<file path="src/rtl/instruction_sequencer_pkg.sv">
// Shared types for the instruction sequencer: instruction word layout, opcodes,
// fault codes and FSM states.
package instruction_sequencer_pkg;

    typedef struct packed {
        logic [7:0] op;
        logic [7:0] dev;
        logic [7:0] regaddr;
        logic [7:0] data;
    } st_instructionData;

    typedef enum logic [7:0] {
        OpNop   = 8'h00,
        OpI2cRd = 8'h01,
        OpI2cWr = 8'h02,
        OpDelay = 8'h03,
        OpEnd   = 8'hFF
    } e_opcode;

    typedef enum logic [3:0] {
        FaultNone   = 4'd0,
        FaultMem    = 4'd1,
        FaultOpcode = 4'd2,
        FaultNack   = 4'd3,
        FaultPcOvf  = 4'd4
    } e_fault;

    typedef enum logic [2:0] {
        StIdle,
        StFetch,
        StDecode,
        StIssue,
        StWaitDone,
        StDelay,
        StDone,
        StFault
    } e_seq_state;

endpackage

</file>
<file path="src/rtl/instruction_sequencer_if.sv">
// Instruction-memory read port and I2C master request/completion signals.
// master = sequencer side, slave = memory plus I2C master side.
interface instruction_sequencer_if #(
    parameter int unsigned AddrW = 8
);
    logic [AddrW-1:0] reg_addr;
    logic [31:0]      read_data;
    logic [3:0]       error_code;

    logic             i2c_req_valid;
    logic             i2c_req_ready;
    logic             i2c_req_rw;
    logic [7:0]       i2c_dev;
    logic [7:0]       i2c_reg;
    logic [7:0]       i2c_wdata;
    logic             i2c_done;
    logic             i2c_ack_err;
    logic [7:0]       i2c_rdata;

    modport master (
        output reg_addr,
        input  read_data,
        input  error_code,
        output i2c_req_valid,
        input  i2c_req_ready,
        output i2c_req_rw,
        output i2c_dev,
        output i2c_reg,
        output i2c_wdata,
        input  i2c_done,
        input  i2c_ack_err,
        input  i2c_rdata
    );

    modport slave (
        input  reg_addr,
        output read_data,
        output error_code,
        input  i2c_req_valid,
        output i2c_req_ready,
        input  i2c_req_rw,
        input  i2c_dev,
        input  i2c_reg,
        input  i2c_wdata,
        output i2c_done,
        output i2c_ack_err,
        output i2c_rdata
    );
endinterface

</file>
<file path="src/rtl/instruction_sequencer.sv">
// Fetches and executes the stored program from address 0, driving I2C requests
// until END or a fault. Memory reads have one cycle of registered latency.
module instruction_sequencer
    import instruction_sequencer_pkg::*;
#(
    parameter int unsigned AddrW = 8
) (
    input  logic                     clk_i,
    input  logic                     reset_ni,
    input  logic                     start_i,
    instruction_sequencer_if.master  bus,
    output logic                     rd_data_valid_o,
    output logic [7:0]               rd_data_o,
    output logic                     busy_o,
    output logic                     halted_o,
    output logic [3:0]               fault_code_o
);

    e_seq_state        state_q, state_d;
    logic [AddrW-1:0]  pc_q, pc_d;
    logic [7:0]        cnt_q, cnt_d;
    logic [7:0]        dev_q, dev_d;
    logic [7:0]        reg_q, reg_d;
    logic [7:0]        wdata_q, wdata_d;
    logic              rw_q, rw_d;
    logic              halted_q, halted_d;
    e_fault            fault_q, fault_d;
    logic [7:0]        rd_data_q, rd_data_d;
    logic              rd_valid_q, rd_valid_d;
    logic              advance;
    st_instructionData instr;

    assign instr = st_instructionData'(bus.read_data);

    always_ff @(posedge clk_i) begin
        if (!reset_ni) begin
            state_q    <= StIdle;
            pc_q       <= '0;
            cnt_q      <= '0;
            dev_q      <= '0;
            reg_q      <= '0;
            wdata_q    <= '0;
            rw_q       <= 1'b0;
            halted_q   <= 1'b0;
            fault_q    <= FaultNone;
            rd_data_q  <= '0;
            rd_valid_q <= 1'b0;
        end else begin
            state_q    <= state_d;
            pc_q       <= pc_d;
            cnt_q      <= cnt_d;
            dev_q      <= dev_d;
            reg_q      <= reg_d;
            wdata_q    <= wdata_d;
            rw_q       <= rw_d;
            halted_q   <= halted_d;
            fault_q    <= fault_d;
            rd_data_q  <= rd_data_d;
            rd_valid_q <= rd_valid_d;
        end
    end

    always_comb begin
        state_d    = state_q;
        pc_d       = pc_q;
        cnt_d      = cnt_q;
        dev_d      = dev_q;
        reg_d      = reg_q;
        wdata_d    = wdata_q;
        rw_d       = rw_q;
        halted_d   = halted_q;
        fault_d    = fault_q;
        rd_data_d  = rd_data_q;
        rd_valid_d = 1'b0;
        advance    = 1'b0;

        case (state_q)
            StIdle, StDone, StFault: begin
                if (start_i) begin
                    pc_d     = '0;
                    fault_d  = FaultNone;
                    halted_d = 1'b0;
                    state_d  = StFetch;
                end
            end
            StFetch: state_d = StDecode;
            StDecode: begin
                // A memory error outranks whatever opcode came back with it.
                if (bus.error_code != 4'd0) begin
                    fault_d = FaultMem;
                    state_d = StFault;
                end else begin
                    case (instr.op)
                        OpNop: advance = 1'b1;
                        OpI2cRd, OpI2cWr: begin
                            dev_d   = instr.dev;
                            reg_d   = instr.regaddr;
                            wdata_d = instr.data;
                            rw_d    = (instr.op == OpI2cRd);
                            state_d = StIssue;
                        end
                        OpDelay: begin
                            cnt_d   = instr.data;
                            state_d = StDelay;
                        end
                        OpEnd: begin
                            halted_d = 1'b1;
                            state_d  = StDone;
                        end
                        default: begin
                            fault_d = FaultOpcode;
                            state_d = StFault;
                        end
                    endcase
                end
            end
            StIssue: begin
                if (bus.i2c_req_ready) begin
                    state_d = StWaitDone;
                end
            end
            StWaitDone: begin
                if (bus.i2c_done) begin
                    if (bus.i2c_ack_err) begin
                        fault_d = FaultNack;
                        state_d = StFault;
                    end else begin
                        if (rw_q) begin
                            rd_data_d  = bus.i2c_rdata;
                            rd_valid_d = 1'b1;
                        end
                        advance = 1'b1;
                    end
                end
            end
            StDelay: begin
                if (cnt_q == 8'd0) begin
                    advance = 1'b1;
                end else begin
                    cnt_d = cnt_q - 8'd1;
                end
            end
            default: state_d = StIdle;
        endcase

        // The program counter never wraps; running off the end is a fault.
        if (advance) begin
            if (pc_q == {AddrW{1'b1}}) begin
                fault_d = FaultPcOvf;
                state_d = StFault;
            end else begin
                pc_d    = pc_q + AddrW'(1);
                state_d = StFetch;
            end
        end
    end

    assign bus.reg_addr      = pc_q;
    assign bus.i2c_req_valid = (state_q == StIssue);
    assign bus.i2c_req_rw    = rw_q;
    assign bus.i2c_dev       = dev_q;
    assign bus.i2c_reg       = reg_q;
    assign bus.i2c_wdata     = wdata_q;

    assign rd_data_valid_o = rd_valid_q;
    assign rd_data_o       = rd_data_q;
    assign halted_o        = halted_q;
    assign fault_code_o    = fault_q;
    assign busy_o          = (state_q == StFetch) || (state_q == StDecode) ||
                             (state_q == StIssue) || (state_q == StWaitDone) ||
                             (state_q == StDelay);

endmodule

</file>
<file path="src/flat_wrapper.sv">
// flat-port wrapper written by rule: the top's interface ports become plain ports
module instruction_sequencer_flat import instruction_sequencer_pkg::*;
#(
    parameter int unsigned AddrW = 8
)
  (clk_i, reset_ni, start_i, rd_data_valid_o, rd_data_o, busy_o, halted_o, fault_code_o, bus_reg_addr, bus_read_data, bus_error_code, bus_i2c_req_valid, bus_i2c_req_ready, bus_i2c_req_rw, bus_i2c_dev, bus_i2c_reg, bus_i2c_wdata, bus_i2c_done, bus_i2c_ack_err, bus_i2c_rdata);
  instruction_sequencer_if #(.AddrW(AddrW)) bus_i ();
  input  logic clk_i;
  input  logic reset_ni;
  input  logic start_i;
  output logic rd_data_valid_o;
  output logic [7:0] rd_data_o;
  output logic busy_o;
  output logic halted_o;
  output logic [3:0] fault_code_o;
  output wire logic [$bits(bus_i.reg_addr)-1:0] bus_reg_addr;
  input wire logic [$bits(bus_i.read_data)-1:0] bus_read_data;
  input wire logic [$bits(bus_i.error_code)-1:0] bus_error_code;
  output wire logic [$bits(bus_i.i2c_req_valid)-1:0] bus_i2c_req_valid;
  input wire logic [$bits(bus_i.i2c_req_ready)-1:0] bus_i2c_req_ready;
  output wire logic [$bits(bus_i.i2c_req_rw)-1:0] bus_i2c_req_rw;
  output wire logic [$bits(bus_i.i2c_dev)-1:0] bus_i2c_dev;
  output wire logic [$bits(bus_i.i2c_reg)-1:0] bus_i2c_reg;
  output wire logic [$bits(bus_i.i2c_wdata)-1:0] bus_i2c_wdata;
  input wire logic [$bits(bus_i.i2c_done)-1:0] bus_i2c_done;
  input wire logic [$bits(bus_i.i2c_ack_err)-1:0] bus_i2c_ack_err;
  input wire logic [$bits(bus_i.i2c_rdata)-1:0] bus_i2c_rdata;
  assign bus_reg_addr = bus_i.reg_addr;
  assign bus_i.read_data = bus_read_data;
  assign bus_i.error_code = bus_error_code;
  assign bus_i2c_req_valid = bus_i.i2c_req_valid;
  assign bus_i.i2c_req_ready = bus_i2c_req_ready;
  assign bus_i2c_req_rw = bus_i.i2c_req_rw;
  assign bus_i2c_dev = bus_i.i2c_dev;
  assign bus_i2c_reg = bus_i.i2c_reg;
  assign bus_i2c_wdata = bus_i.i2c_wdata;
  assign bus_i.i2c_done = bus_i2c_done;
  assign bus_i.i2c_ack_err = bus_i2c_ack_err;
  assign bus_i.i2c_rdata = bus_i2c_rdata;
  instruction_sequencer #(.AddrW(AddrW)) u_core (.clk_i(clk_i), .reset_ni(reset_ni), .start_i(start_i), .bus(bus_i), .rd_data_valid_o(rd_data_valid_o), .rd_data_o(rd_data_o), .busy_o(busy_o), .halted_o(halted_o), .fault_code_o(fault_code_o));
endmodule
</file>
<file path="config.mk">
export PLATFORM = asap7
export DESIGN_NAME = instruction_sequencer_flat
export DESIGN_NICKNAME = d
export VERILOG_FILES = /design/src/rtl/instruction_sequencer_pkg.sv /design/src/rtl/instruction_sequencer_if.sv /design/src/rtl/instruction_sequencer.sv /design/src/flat_wrapper.sv
export SDC_FILE = /design/constraint.sdc
export NUM_CORES = 1
export LEC_CHECK = 0
export BUFFER_PORTS_ARGS = -buffer_cell BUFx3_ASAP7_75t_R
export CAP_MARGIN = 20
export CELL_PAD_IN_SITES_DETAIL_PLACEMENT = 0
export CELL_PAD_IN_SITES_GLOBAL_PLACEMENT = 1
export CORE_AREA = 2 2 11.5 14.1
export CORNER = BC
export CTS_CLUSTER_DIAMETER = 25
export DETAILED_ROUTE_END_ITERATION = 6
export DIE_AREA = 0 0 13.5 16.1
export PLACE_DENSITY = 0.82
export RECOVER_POWER = 100
export SLEW_MARGIN = 20
export SYNTH_ARGS = -nofsm -noshare
export SYNTH_HDL_FRONTEND = slang
export SYNTH_SLANG_ARGS = --single-unit
export TNS_END_PERCENT = 5
</file>
<file path="constraint.sdc">
# times in ps, capacitances in fF
create_clock -name clk_i -period 630 [get_ports clk_i]
set_input_delay 0 -clock clk_i [delete_from_list [all_inputs] [get_ports clk_i]]
set_output_delay 0 -clock clk_i [all_outputs]
set_load 2 [all_outputs]
</file>
==> metrics.md, run 1 <==
| Metric | Value |
|---|---|
| Status | finished clean |
| Final setup margin | 264 ps |
| Iter 0 DRT Violations | 94 |
| Max Cap Violations | 0 |
| DRT M2 WL | 445 um |
| Setup WS pre-CTS | 282 ps |
| HPWL Detailed | 826 um |
| Vias in the first global route | 3810 |
| PortBufs | 98 |
| Final GP Congestion | 0.546 |
| Fin crit share | 0.581 |
| Shortest period the worst path allows | 366 ps |
| Wire per inst | 1.82 um |
| Critical-path top delay cell | NAND2x1 |
| Critical path startpoint category | register |
| Most used cells in the layout excluding fill and tap cells | 150 x BUFx2, 65 x INVx1, 58 x DFFHQNx1 |
| Total track usage | 0.0650 |
| Yosys cell types | 34 |
| Worst Tran Pin Value | 139 ps |
| Most common cell after layout, fill and taps aside | BUFx2 |
| Layout Nets | 601 |
| Slew Viols, Final | 0 |
| Hold Crit Class | in -> reg |
| Slew HR | 0.565 |
| Power Dens Cells | 6970 mW/mm^2 |
| CP arrival | 410 ps |
| Synth Net Count | 415 |
| Reg2Reg Depth | 6 |
| Top post-synthesis cells by area | DFFHQNx1 38%, OA211x2 11%, AO21x1 8.9% |
| Total die area | 217 sq um |
| Vias per inst | 6.23 |
| Crit path cell chain | INVx1 > OR4x1 > NOR2x1 > NAND2x1 > OA211x2 > BUFx2 |
| Critical path's top delay family | simple AND/OR/NAND/NOR gates |
| Clk pin slew, worst setup/hold paths | 16 ps |
| Ant. Diodes | 0 |
| Hold endpoint | u_core.fault_code_o[3] |
| Hold Fails Final Rpt | 0 |
| Worst r2r src | u_core.state_q[2] |
| Global-route wire length before repair | 1850 um |
| Initial Utilization | 0.395 |
| Crit-path max cell delay | 72 ps |
| RSZ-0062 raised after global routing | no |
| Core Area | 112 sq um |
| Post-synthesis cell count | 365 |
| # rows | 44 |
| Fin Setup TNS | 0 ps |
| DRT Wirelength | 1180 um |
| Via Count | 4013 |
| Mapped Area | 44.0 sq um |
| # IOs | 99 |
| Clock H-tree levels | 3 |
| Sequential fraction of the synthesis area | 0.384 |
| Leak | 41.5 nW |
| Gr ovfl total | 0 |
| M3 Routed Length | 566 um |
| M4 wire len | 111 um |
| Clock latency on the worst-skew pair | 46 ps |
| Seq cells post-synth | 58 |
| DP Cell Count | 527 |
| Peak VDD IR | 1.97 mV |
| CTS tree | built |
| Final setup fails | 0 |
| Cts bufs inserted | 9 |
| Synth area leader | DFFHQNx1 |
| Worst Path Max Fanout | 26 |
| Syn_area_per_cell | 0.121 sq um |
| Fmax | 2.73 GHz |
| Ys Warns | 1 |
| # clock sinks | 58 |
| R2r setup slk | 264 ps |
| Max clock buf depth | 2 |
| First-pass iteration count of the detailed router | 4 |
| P&R area growth vs syn | 40.1% |
| Die Span X | 13.5 um |
| HP Start | bus_i2c_done |
| Share of cells above drive strength 1 | 0.513 |
| DRC | 0 |
| Power, Total | 0.430 mW |
| Synth top area share | 0.384 |
| Hold depth | 6 |
| R2r endpoint | u_core.bus.i2c_wdata[7] |
| Crit path required time | 674 ps |
| CTS root buffer | BUFx4 |
| Largest net degree at the start of global routing | 54 |
| CP Capture Type | register |
| End-of-flow core utilization | 0.553 |
| Non-filler cells, final | 644 |
| WP buf/inv | 2 |
| Final ANT Viol Nets | 0 |
| Final clock skew | 3.10 ps |
| Chip height | 16.1 um |
| Crit path kind | reg -> reg |
power breakdown:
group	switching (mW)	internal (mW)	leakage [nW]
logic	0.0677	0.0679	30.3
clock network	0.0551	0.0737	1.63
registers	0.0133	0.153	9.56
cells in the mapped netlist:
cell type and number:
NAND2x1 15, INVx3 1, BUFx2 18, BUFx6f 3, OAI21x1 12, OR3x1 20
OA21x2 5, AND3x2 1, OA211x2 41, DFFHQNx1 58, AOI21x1 7, AND4x1 6
INVx1 63, AO21x1 45, INVx2 1, OR2x2 6, OR5x1 1, XOR2x2 2
AO221x1 1, OAI22x1 1, OR4x2 1, AO22x1 1, NAND3x1 1, AO32x1 8
OR4x1 5, NOR2x1 8, AOI221x1 2, OA33x2 1, BUFx3 3, AND2x4 1
NAND2x2 1, AND3x1 12, AND2x2 13, AOI211x1 1
routing by layer:
| layer | GRT usage | share of wire | up-vias |
|---|---|---|---|
| M6 | 0 | 0 | 0 |
| M7 | 0 | 0 | - |
| M3 | 0.128 | 0.48 | 216 |
| M4 | 0.0275 | 0.094 | 52 |
| M1 | - | - | 1636 |
| M2 | 0.135 | 0.38 | 2109 |
| M5 | 0.0261 | 0.045 | 0 |
how the worst max path moves through the flow:
| stage | start | cells past startpoint | endpoint | slack [ps] |
|---|---|---|---|---|
| after floorplan | u_core.state_q[0] | 9 | u_core.bus.reg_addr[7] | 414 |
| after global placement | u_core.state_q[2] | 5 | u_core.bus.i2c_reg[6] | 289 |
| after detailed placement | u_core.state_q[2] | 5 | u_core.bus.i2c_wdata[4] | 282 |
| after CTS | u_core.state_q[2] | 6 | u_core.bus.i2c_dev[1] | 272 |
| after global routing | u_core.state_q[2] | 6 | u_core.bus.i2c_wdata[7] | 253 |
| final | u_core.state_q[2] | 6 | u_core.bus.i2c_wdata[7] | 264 |
logic make-up after synthesis:
kind of cell | Yosys count | synth area share
buffers and inverters | 89 | 0.111
and+or+nand+nor | 91 | 0.190
xor gates and xnor gates | 2 | 0.00728
AOI/OAI and AO/OA | 125 | 0.307
DFF | 58 | 0.384
tightest hold or removal path: cells and delay by family:
kind / cells / cell delay, ps
compound gates: 1 / 8
buf+inv: 2 / 21
simple gates: 3 / 32
final cells by class:
| type | instances | area (sq um) |
|---|---|---|
| clock inverter | 2 | 0.175 |
| inverter | 65 | 2.84 |
| fill | 627 | 49.9 |
| clock buffer | 14 | 1.81 |
| timing repair buffer | 199 | 15.2 |
| sequential | 58 | 16.9 |
| tap | 88 | 2.57 |
| multi-input combinational | 218 | 22.2 |
through the flow:
stage	hold WS, ps	instance area (sq um)
3_5_place_dp	21.7	53.2
3_3_place_gp	21.7	53.2
2_1_floorplan	7.55	44.0
6_report	3.10	61.7
4_1_cts	0.0952	62.4
5_1_grt	2.35	61.7
repair_timing:
item | CTS | global route
hold buffers | 100 | 1
setup buffers | 0 | 0
setup endpoints to repair | 0 | 0
gates resized for setup | 0 | 0
endpoints found under the hold margin | 50 | 1
No activity file was read; power rests on OpenSTA's default activity.
==> inputs of run 2 (changes only) <==
CORE_AREA = 2 2 12 14.7   (was 2 2 11.5 14.1)
DIE_AREA = 0 0 14 16.7   (was 0 0 13.5 16.1)
PLACE_DENSITY = 0.78   (was 0.82)
clock period = 300 ps   (was 630 ps; I/O delays follow)
==> metrics.md, run 2 (synthesized netlist as in run 1, its figures left out) <==
| Metric | Value |
|---|---|
| HPWL Detailed | 858 um (+3.9%) |
| # rows | 46 (+4.5%) |
| CP arrival | 312 ps (-98 ps) |
| Vias in the first global route | 3845 (+0.92%) |
| Total track usage | 0.0625 (-0.00249) |
| Cts bufs inserted | 9 (unchanged) |
| Fmax | 3.66 GHz (+34%) |
| Area after DPL | 53.6 sq um (+0.88%) |
| Worst Tran Pin Value | 131 ps (-8.44 ps) |
| Int Pwr | 0.608 mW (+110%) |
| Chip height | 16.7 um (+3.7%) |
| Final ANT Viol Nets | 0 (unchanged) |
| Iter 0 DRT Violations | 44 (-53%) |
| Comb power frac | 0.330 (+0.015) |
| Clock H-tree levels | 3 (unchanged) |
| Number of fillers in the final layout | 721 (+15%) |
| Slew Viols, Final | 0 (unchanged) |
| Hold Crit Class | in -> reg |
| Fin crit share | 0.912 (+0.331) |
| P&R area growth vs syn | 41.1% |
| Max Cap Violations | 0 (unchanged) |
| Final setup margin | 26.4 ps (-238 ps) |
| Final GP Congestion | 0.536 (-1.8%) |
| Max clock buf depth | 2 (unchanged) |
| CP Capture Type | register |
| Core Area | 123 sq um (+11%) |
| Sw frac | 0.323 (+0.00672) |
| Gr ovfl total | 0 (unchanged) |
| Shortest period the worst path allows | 274 ps (-92.4 ps) |
| Final clock skew | 2.77 ps (-0.324 ps) |
| Most used cells in the layout excluding fill and tap cells | 155 x BUFx2, 65 x INVx1, 58 x DFFHQNx1 |
| # IOs | 99 (unchanged) |
| Peak VDD IR | 3.95 mV (+100%) |
| Setup WS pre-CTS | 51.2 ps (-231 ps) |
| Ant. Diodes | 0 (unchanged) |
| First-pass iteration count of the detailed router | 4 (unchanged) |
| Die Span X | 14 um (+3.7%) |
| DRT Wirelength | 1210 um (+2.8%) |
| Clk pin slew, worst setup/hold paths | 15 ps (about the same) |
| Leak | 41.8 nW (+0.79%) |
| CTS tree | built |
| Critical-path top delay cell | DFFHQNx1 |
| Power, Total | 0.898 mW (+110%) |
| Power Dens Cells | 14400 mW/mm^2 (+110%) |
| Fin Setup TNS | 0 ps (unchanged) |
| Worst hold margin | 4.19 ps (+1.10 ps) |
| Status | finished clean |
| Postcts setup bufs | 0 (unchanged) |
| Crit path cell chain | INVx1 > OR4x1 > BUFx2 > NOR2x1 > BUFx2 > AO21x1 > OA211x2 > BUFx2 |
| DP Cell Count | 535 (+1.5%) |
| Crit path required time | 338 ps (-335 ps) |
| Slew HR | 0.592 (+0.0264) |
| Worst Path Max Fanout | 25 (-3.8%) |
| Clock network fraction of design power | 0.287 (-0.012) |
| Crit-path max cell delay | 61 ps (-10 ps) |
| Global-route wire length before repair | 1900 um (+2.3%) |
| Layout Nets | 607 (+1.0%) |
| # clock sinks | 58 (unchanged) |
| Non-filler cells, final | 654 (+1.6%) |
| Post_cts resized | 0 (unchanged) |
| Share of cells above drive strength 1 | 0.520 (+0.00698) |
| Hold Fails Final Rpt | 0 (unchanged) |
| End-of-flow core utilization | 0.504 (-0.0490) |
| Wire per inst | 1.85 um (+1.2%) |
| CTS root buffer | BUFx4 |
| Cell mode on critical path | BUFx2 |
| RSZ-0062 raised after global routing | no |
| Critical path startpoint category | register |
| Sequential share of power | 0.382 (-0.004) |
| Initial Utilization | 0.357 (-0.0377) |
| Most common cell after layout, fill and taps aside | BUFx2 |
| DRC | 0 (unchanged) |
| Post-route design area | 62.2 sq um (+0.76%) |
| Vias per inst | 6.22 (-0.25%) |
| Crit path kind | reg -> reg |
| PortBufs | 98 (unchanged) |
| Total die area | 234 sq um (+7.6%) |
| Largest net degree at the start of global routing | 54 (unchanged) |
| Clock latency on the worst-skew pair | 46 ps (about the same) |
| P_sw | 0.290 mW (+110%) |
| Via Count | 4065 (+1.3%) |
| Final setup fails | 0 (unchanged) |
[run 2: cell count changes in the layout (fill, tap and decap cells not counted)]
cell and change:
AND2x2 +1, INVx3 +2, NAND2x2 +1, BUFx4f +1, NAND2x1 -1, BUFx2 +5, INVx5 -1, AND2x4 -1
BUFx3 +1, BUFx12 -3, BUFx24 +1
[run 2: critical path: cells and delay by family, from the launching register on]
family | cells | cell delay (ps)
AO/OA/AOI/OAI | 2 | 40
buffers and inverters | 4 | 106
flip-flops | 1 | 61
AND/OR/NAND/NOR | 2 | 49
[run 2: layer usage]
| metal | vias up | wire length (um) | part of all wire | track usage |
|---|---|---|---|---|
| M1 | 1648 | - | - | - |
| M2 | 2095 | 418 | 0.35 | 0.124 |
| M3 | 238 | 617 | 0.51 | 0.129 |
| M4 | 82 | 90 | 0.075 | 0.0181 |
| M5 | 2 | 81 | 0.067 | 0.0319 |
| M6 | 0 | 0 | 0 | 0 |
| M7 | - | 0 | 0 | 0 |
[run 2: layout make-up]
type                            instances  area [sq um]  area share
Multi-Input combinational cell        218          22.2       0.356
Sequential cell                        58          16.9       0.272
Timing Repair Buffer                  205          15.7       0.252
Inverter                               65          2.84      0.0457
Tap cell                               92          2.68      0.0432
Clock buffer                           13          1.66      0.0267
Clock inverter                          3         0.219     0.00352
[run 2: power groups by stage]
stage	Sequential (mW)	Combinational, mW	Clock (mW)
6_report	0.343	0.297	0.258
5_1_grt	0.344	0.311	0.269
4_1_cts	0.344	0.303	0.260
3_5_place_dp	0.355	0.276	0
3_3_place_gp	0.355	0.274	0
2_1_floorplan	0.342	0.239	0
[run 2: path summary, 6_finish.rpt]
path                                   startpoint                     to  slack (ps)  depth (start not counted)
worst min-delay path             bus_read_data[1]        u_core.cnt_q[1]           4                          5
worst min register to register    u_core.cnt_q[4]        u_core.cnt_q[4]          44                          1
worst max register to register  u_core.state_q[0]  u_core.bus.i2c_dev[1]          26                          8
worst max-delay path            u_core.state_q[0]  u_core.bus.i2c_dev[1]          26                          8
[run 2: repair_timing]
action	4_1_cts	5_1_grt
endpoints found under the hold margin	50	0
endpoints found under the setup margin	0	0
hold buffers	103	0
==> inputs of run 3 (changes only) <==
HOLD_SLACK_MARGIN = 6.0   (was default)
==> metrics.md, run 3 (synthesized netlist as in run 1, its figures left out) <==
| Metric | Value |
|---|---|
| Hold Fails Final Rpt | 0 (unchanged) |
| Largest net degree at the start of global routing | 54 (unchanged) |
| Total track usage | 0.0632 (+0.000697) |
| Non-filler cells, final | 663 (+1.4%) |
| Clock network fraction of design power | 0.286 (about the same) |
| # IOs | 99 (unchanged) |
| End-of-flow core utilization | 0.509 (+0.00532) |
| Crit path kind | reg -> reg |
| Crit path required time | 338 ps (about the same) |
| Clock H-tree levels | 3 (unchanged) |
| Critical path startpoint category | register |
| Cell mode on critical path | BUFx2 |
| Max clock buf depth | 2 (unchanged) |
| Final clock skew | 2.68 ps (-0.0895 ps) |
| Global-route wire length before repair | 1920 um (+1.3%) |
| Initial Utilization | 0.357 (unchanged) |
| Chip height | 16.7 um (unchanged) |
| Max Cap Violations | 0 (unchanged) |
| Wire per inst | 1.84 um (-0.54%) |
| Vias in the first global route | 3914 (+1.8%) |
| Share of cells above drive strength 1 | 0.527 (+0.00757) |
| CP arrival | 314 ps (+3 ps) |
| Power, Total | 0.901 mW (+0.34%) |
| P_sw | 0.291 mW (+0.34%) |
| Cts bufs inserted | 9 (unchanged) |
| Leak | 42.3 nW (+1.1%) |
| DRT Wirelength | 1220 um (+0.83%) |
| Status | finished clean |
| Vias per inst | 6.23 (+0.17%) |
| P&R area growth vs syn | 42.6% |
| PortBufs | 98 (unchanged) |
| # clock sinks | 58 (unchanged) |
| Via Count | 4128 (+1.5%) |
| Iter 0 DRT Violations | 44 (unchanged) |
| Fin Setup TNS | 0 ps (unchanged) |
| Die Span X | 14 um (unchanged) |
| Core Area | 123 sq um (unchanged) |
| Total die area | 234 sq um (unchanged) |
| Power Dens Cells | 14300 mW/mm^2 (-0.70%) |
| Final setup fails | 0 (unchanged) |
| Worst r2r src | u_core.state_q[0] |
| Crit-path max cell delay | 61 ps (about the same) |
| Slew Viols, Final | 0 (unchanged) |
| Gr ovfl total | 0 (unchanged) |
| Fin crit share | 0.921 (+0.00864) |
| Crit path cell chain | INVx1 > OR4x1 > BUFx2 > NOR2x1 > BUFx2 > AO21x1 > OA211x2 > BUFx2 |
| Peak VDD IR | 3.98 mV (+0.75%) |
| Int Pwr | 0.610 mW (+0.35%) |
| Clock latency on the worst-skew pair | 46 ps (about the same) |
| First-pass iteration count of the detailed router | 3 (-1) |
| Sw frac | 0.323 (about the same) |
| Layout Nets | 616 (+1.5%) |
| CTS tree | built |
| Postcts setup bufs | 0 (unchanged) |
| Hold Crit Class | in -> reg |
| HP Start | bus_error_code[3] |
| Most used cells in the layout excluding fill and tap cells | 164 x BUFx2, 65 x INVx1, 58 x DFFHQNx1 |
| Number of fillers in the final layout | 727 (+0.83%) |
| WP buf/inv | 4 (unchanged) |
| Worst Path Max Fanout | 25 (unchanged) |
| # rows | 46 (unchanged) |
| Comb power frac | 0.333 (+0.003) |
| HPWL Detailed | 858 um (unchanged) |
| Critical path's top delay family | buffers and inverters |
| M3 Routed Length | 623 um (+0.97%) |
| Most common cell after layout, fill and taps aside | BUFx2 |
| CTS root buffer | BUFx4 |
| Slew HR | 0.588 (-0.00323) |
| R2r setup slk | 24 ps (-3 ps) |
| Final setup margin | 23.8 ps (-2.59 ps) |
| Worst Tran Pin Value | 132 ps (+1.03 ps) |
| M4 wire len | 93 um (+3.3%) |
| CP startpoint | u_core.state_q[0] |
| DP Cell Count | 535 (unchanged) |
| Critical-path top delay cell | DFFHQNx1 |
| Fmax | 3.62 GHz (-0.94%) |
| Shortest period the worst path allows | 276 ps (+2.59 ps) |
| Final GP Congestion | 0.536 (unchanged) |
| Clk pin slew, worst setup/hold paths | 15 ps (about the same) |
| DRC | 0 (unchanged) |
| DRT M2 WL | 420 um (+0.48%) |
| Sequential share of power | 0.381 (about the same) |
| Setup WS pre-CTS | 51.2 ps (unchanged) |
| Final ANT Viol Nets | 0 (unchanged) |
| CP Capture Type | register |
| Ant. Diodes | 0 (unchanged) |
| RSZ-0062 raised after global routing | no |
## run 3: cell count changes in the layout (fill, tap and decap cells not counted), sizes merged
cell | before | now
BUF | 218 | 227
## run 3: power groups by stage
stage,sequential (mW),clock [mW],combinational (mW)
after CTS,0.344,0.260,0.306
after global placement,0.355,0,0.274
after floorplan,0.342,0,0.239
final,0.343,0.258,0.300
after global routing,0.344,0.269,0.314
after detailed placement,0.355,0,0.276
## run 3: worst min-delay path: stages
cell and delay (ps):
BUFx3 9, OR4x1 15, NAND2x1 10, AOI21x1 8
BUFx2 13
## run 3: repair_timing
action | CTS | global route
gates resized for setup | 0 | 0
hold buffers | 112 | 0
hold endpoints to repair | 53 | 0
setup endpoints to repair | 0 | 0
## run 3: area by class of cell
type / count / area [sq um] / area share
clock buffers: 13 / 1.66 / 0.0265
clock inverters: 3 / 0.219 / 0.00348
flip-flops and latches: 58 / 16.9 / 0.269
well taps: 92 / 2.68 / 0.0427
repair buffers: 214 / 16.3 / 0.260
inverters: 65 / 2.84 / 0.0453
multi-input cells: 218 / 22.2 / 0.353
## run 3: final timing paths
| check | depth (start not counted) | end |
|---|---|---|
| worst min register to register | 1 | u_core.cnt_q[4] |
| worst max-delay path | 8 | u_core.bus.i2c_dev[3] |
| worst min-delay path | 5 | u_core.fault_code_o[0] |
| worst max register to register | 8 | u_core.bus.i2c_dev[3] |
## run 3: metal layers
layer | vias up | global-route usage
M1 | 1666 | -
M2 | 2135 | 0.124
M3 | 242 | 0.131
M4 | 83 | 0.0187
M5 | 2 | 0.0322
M6 | 0 | 0
M7 | - | 0
## run 3: per-stage QoR
step	hold WS, ps	area (sq um)
after detailed placement	21.8	53.6
final	8.09	62.8
after floorplan	7.55	44.0
after CTS	6.35	63.7
after global routing	6.01	62.8
after global placement	21.6	53.6
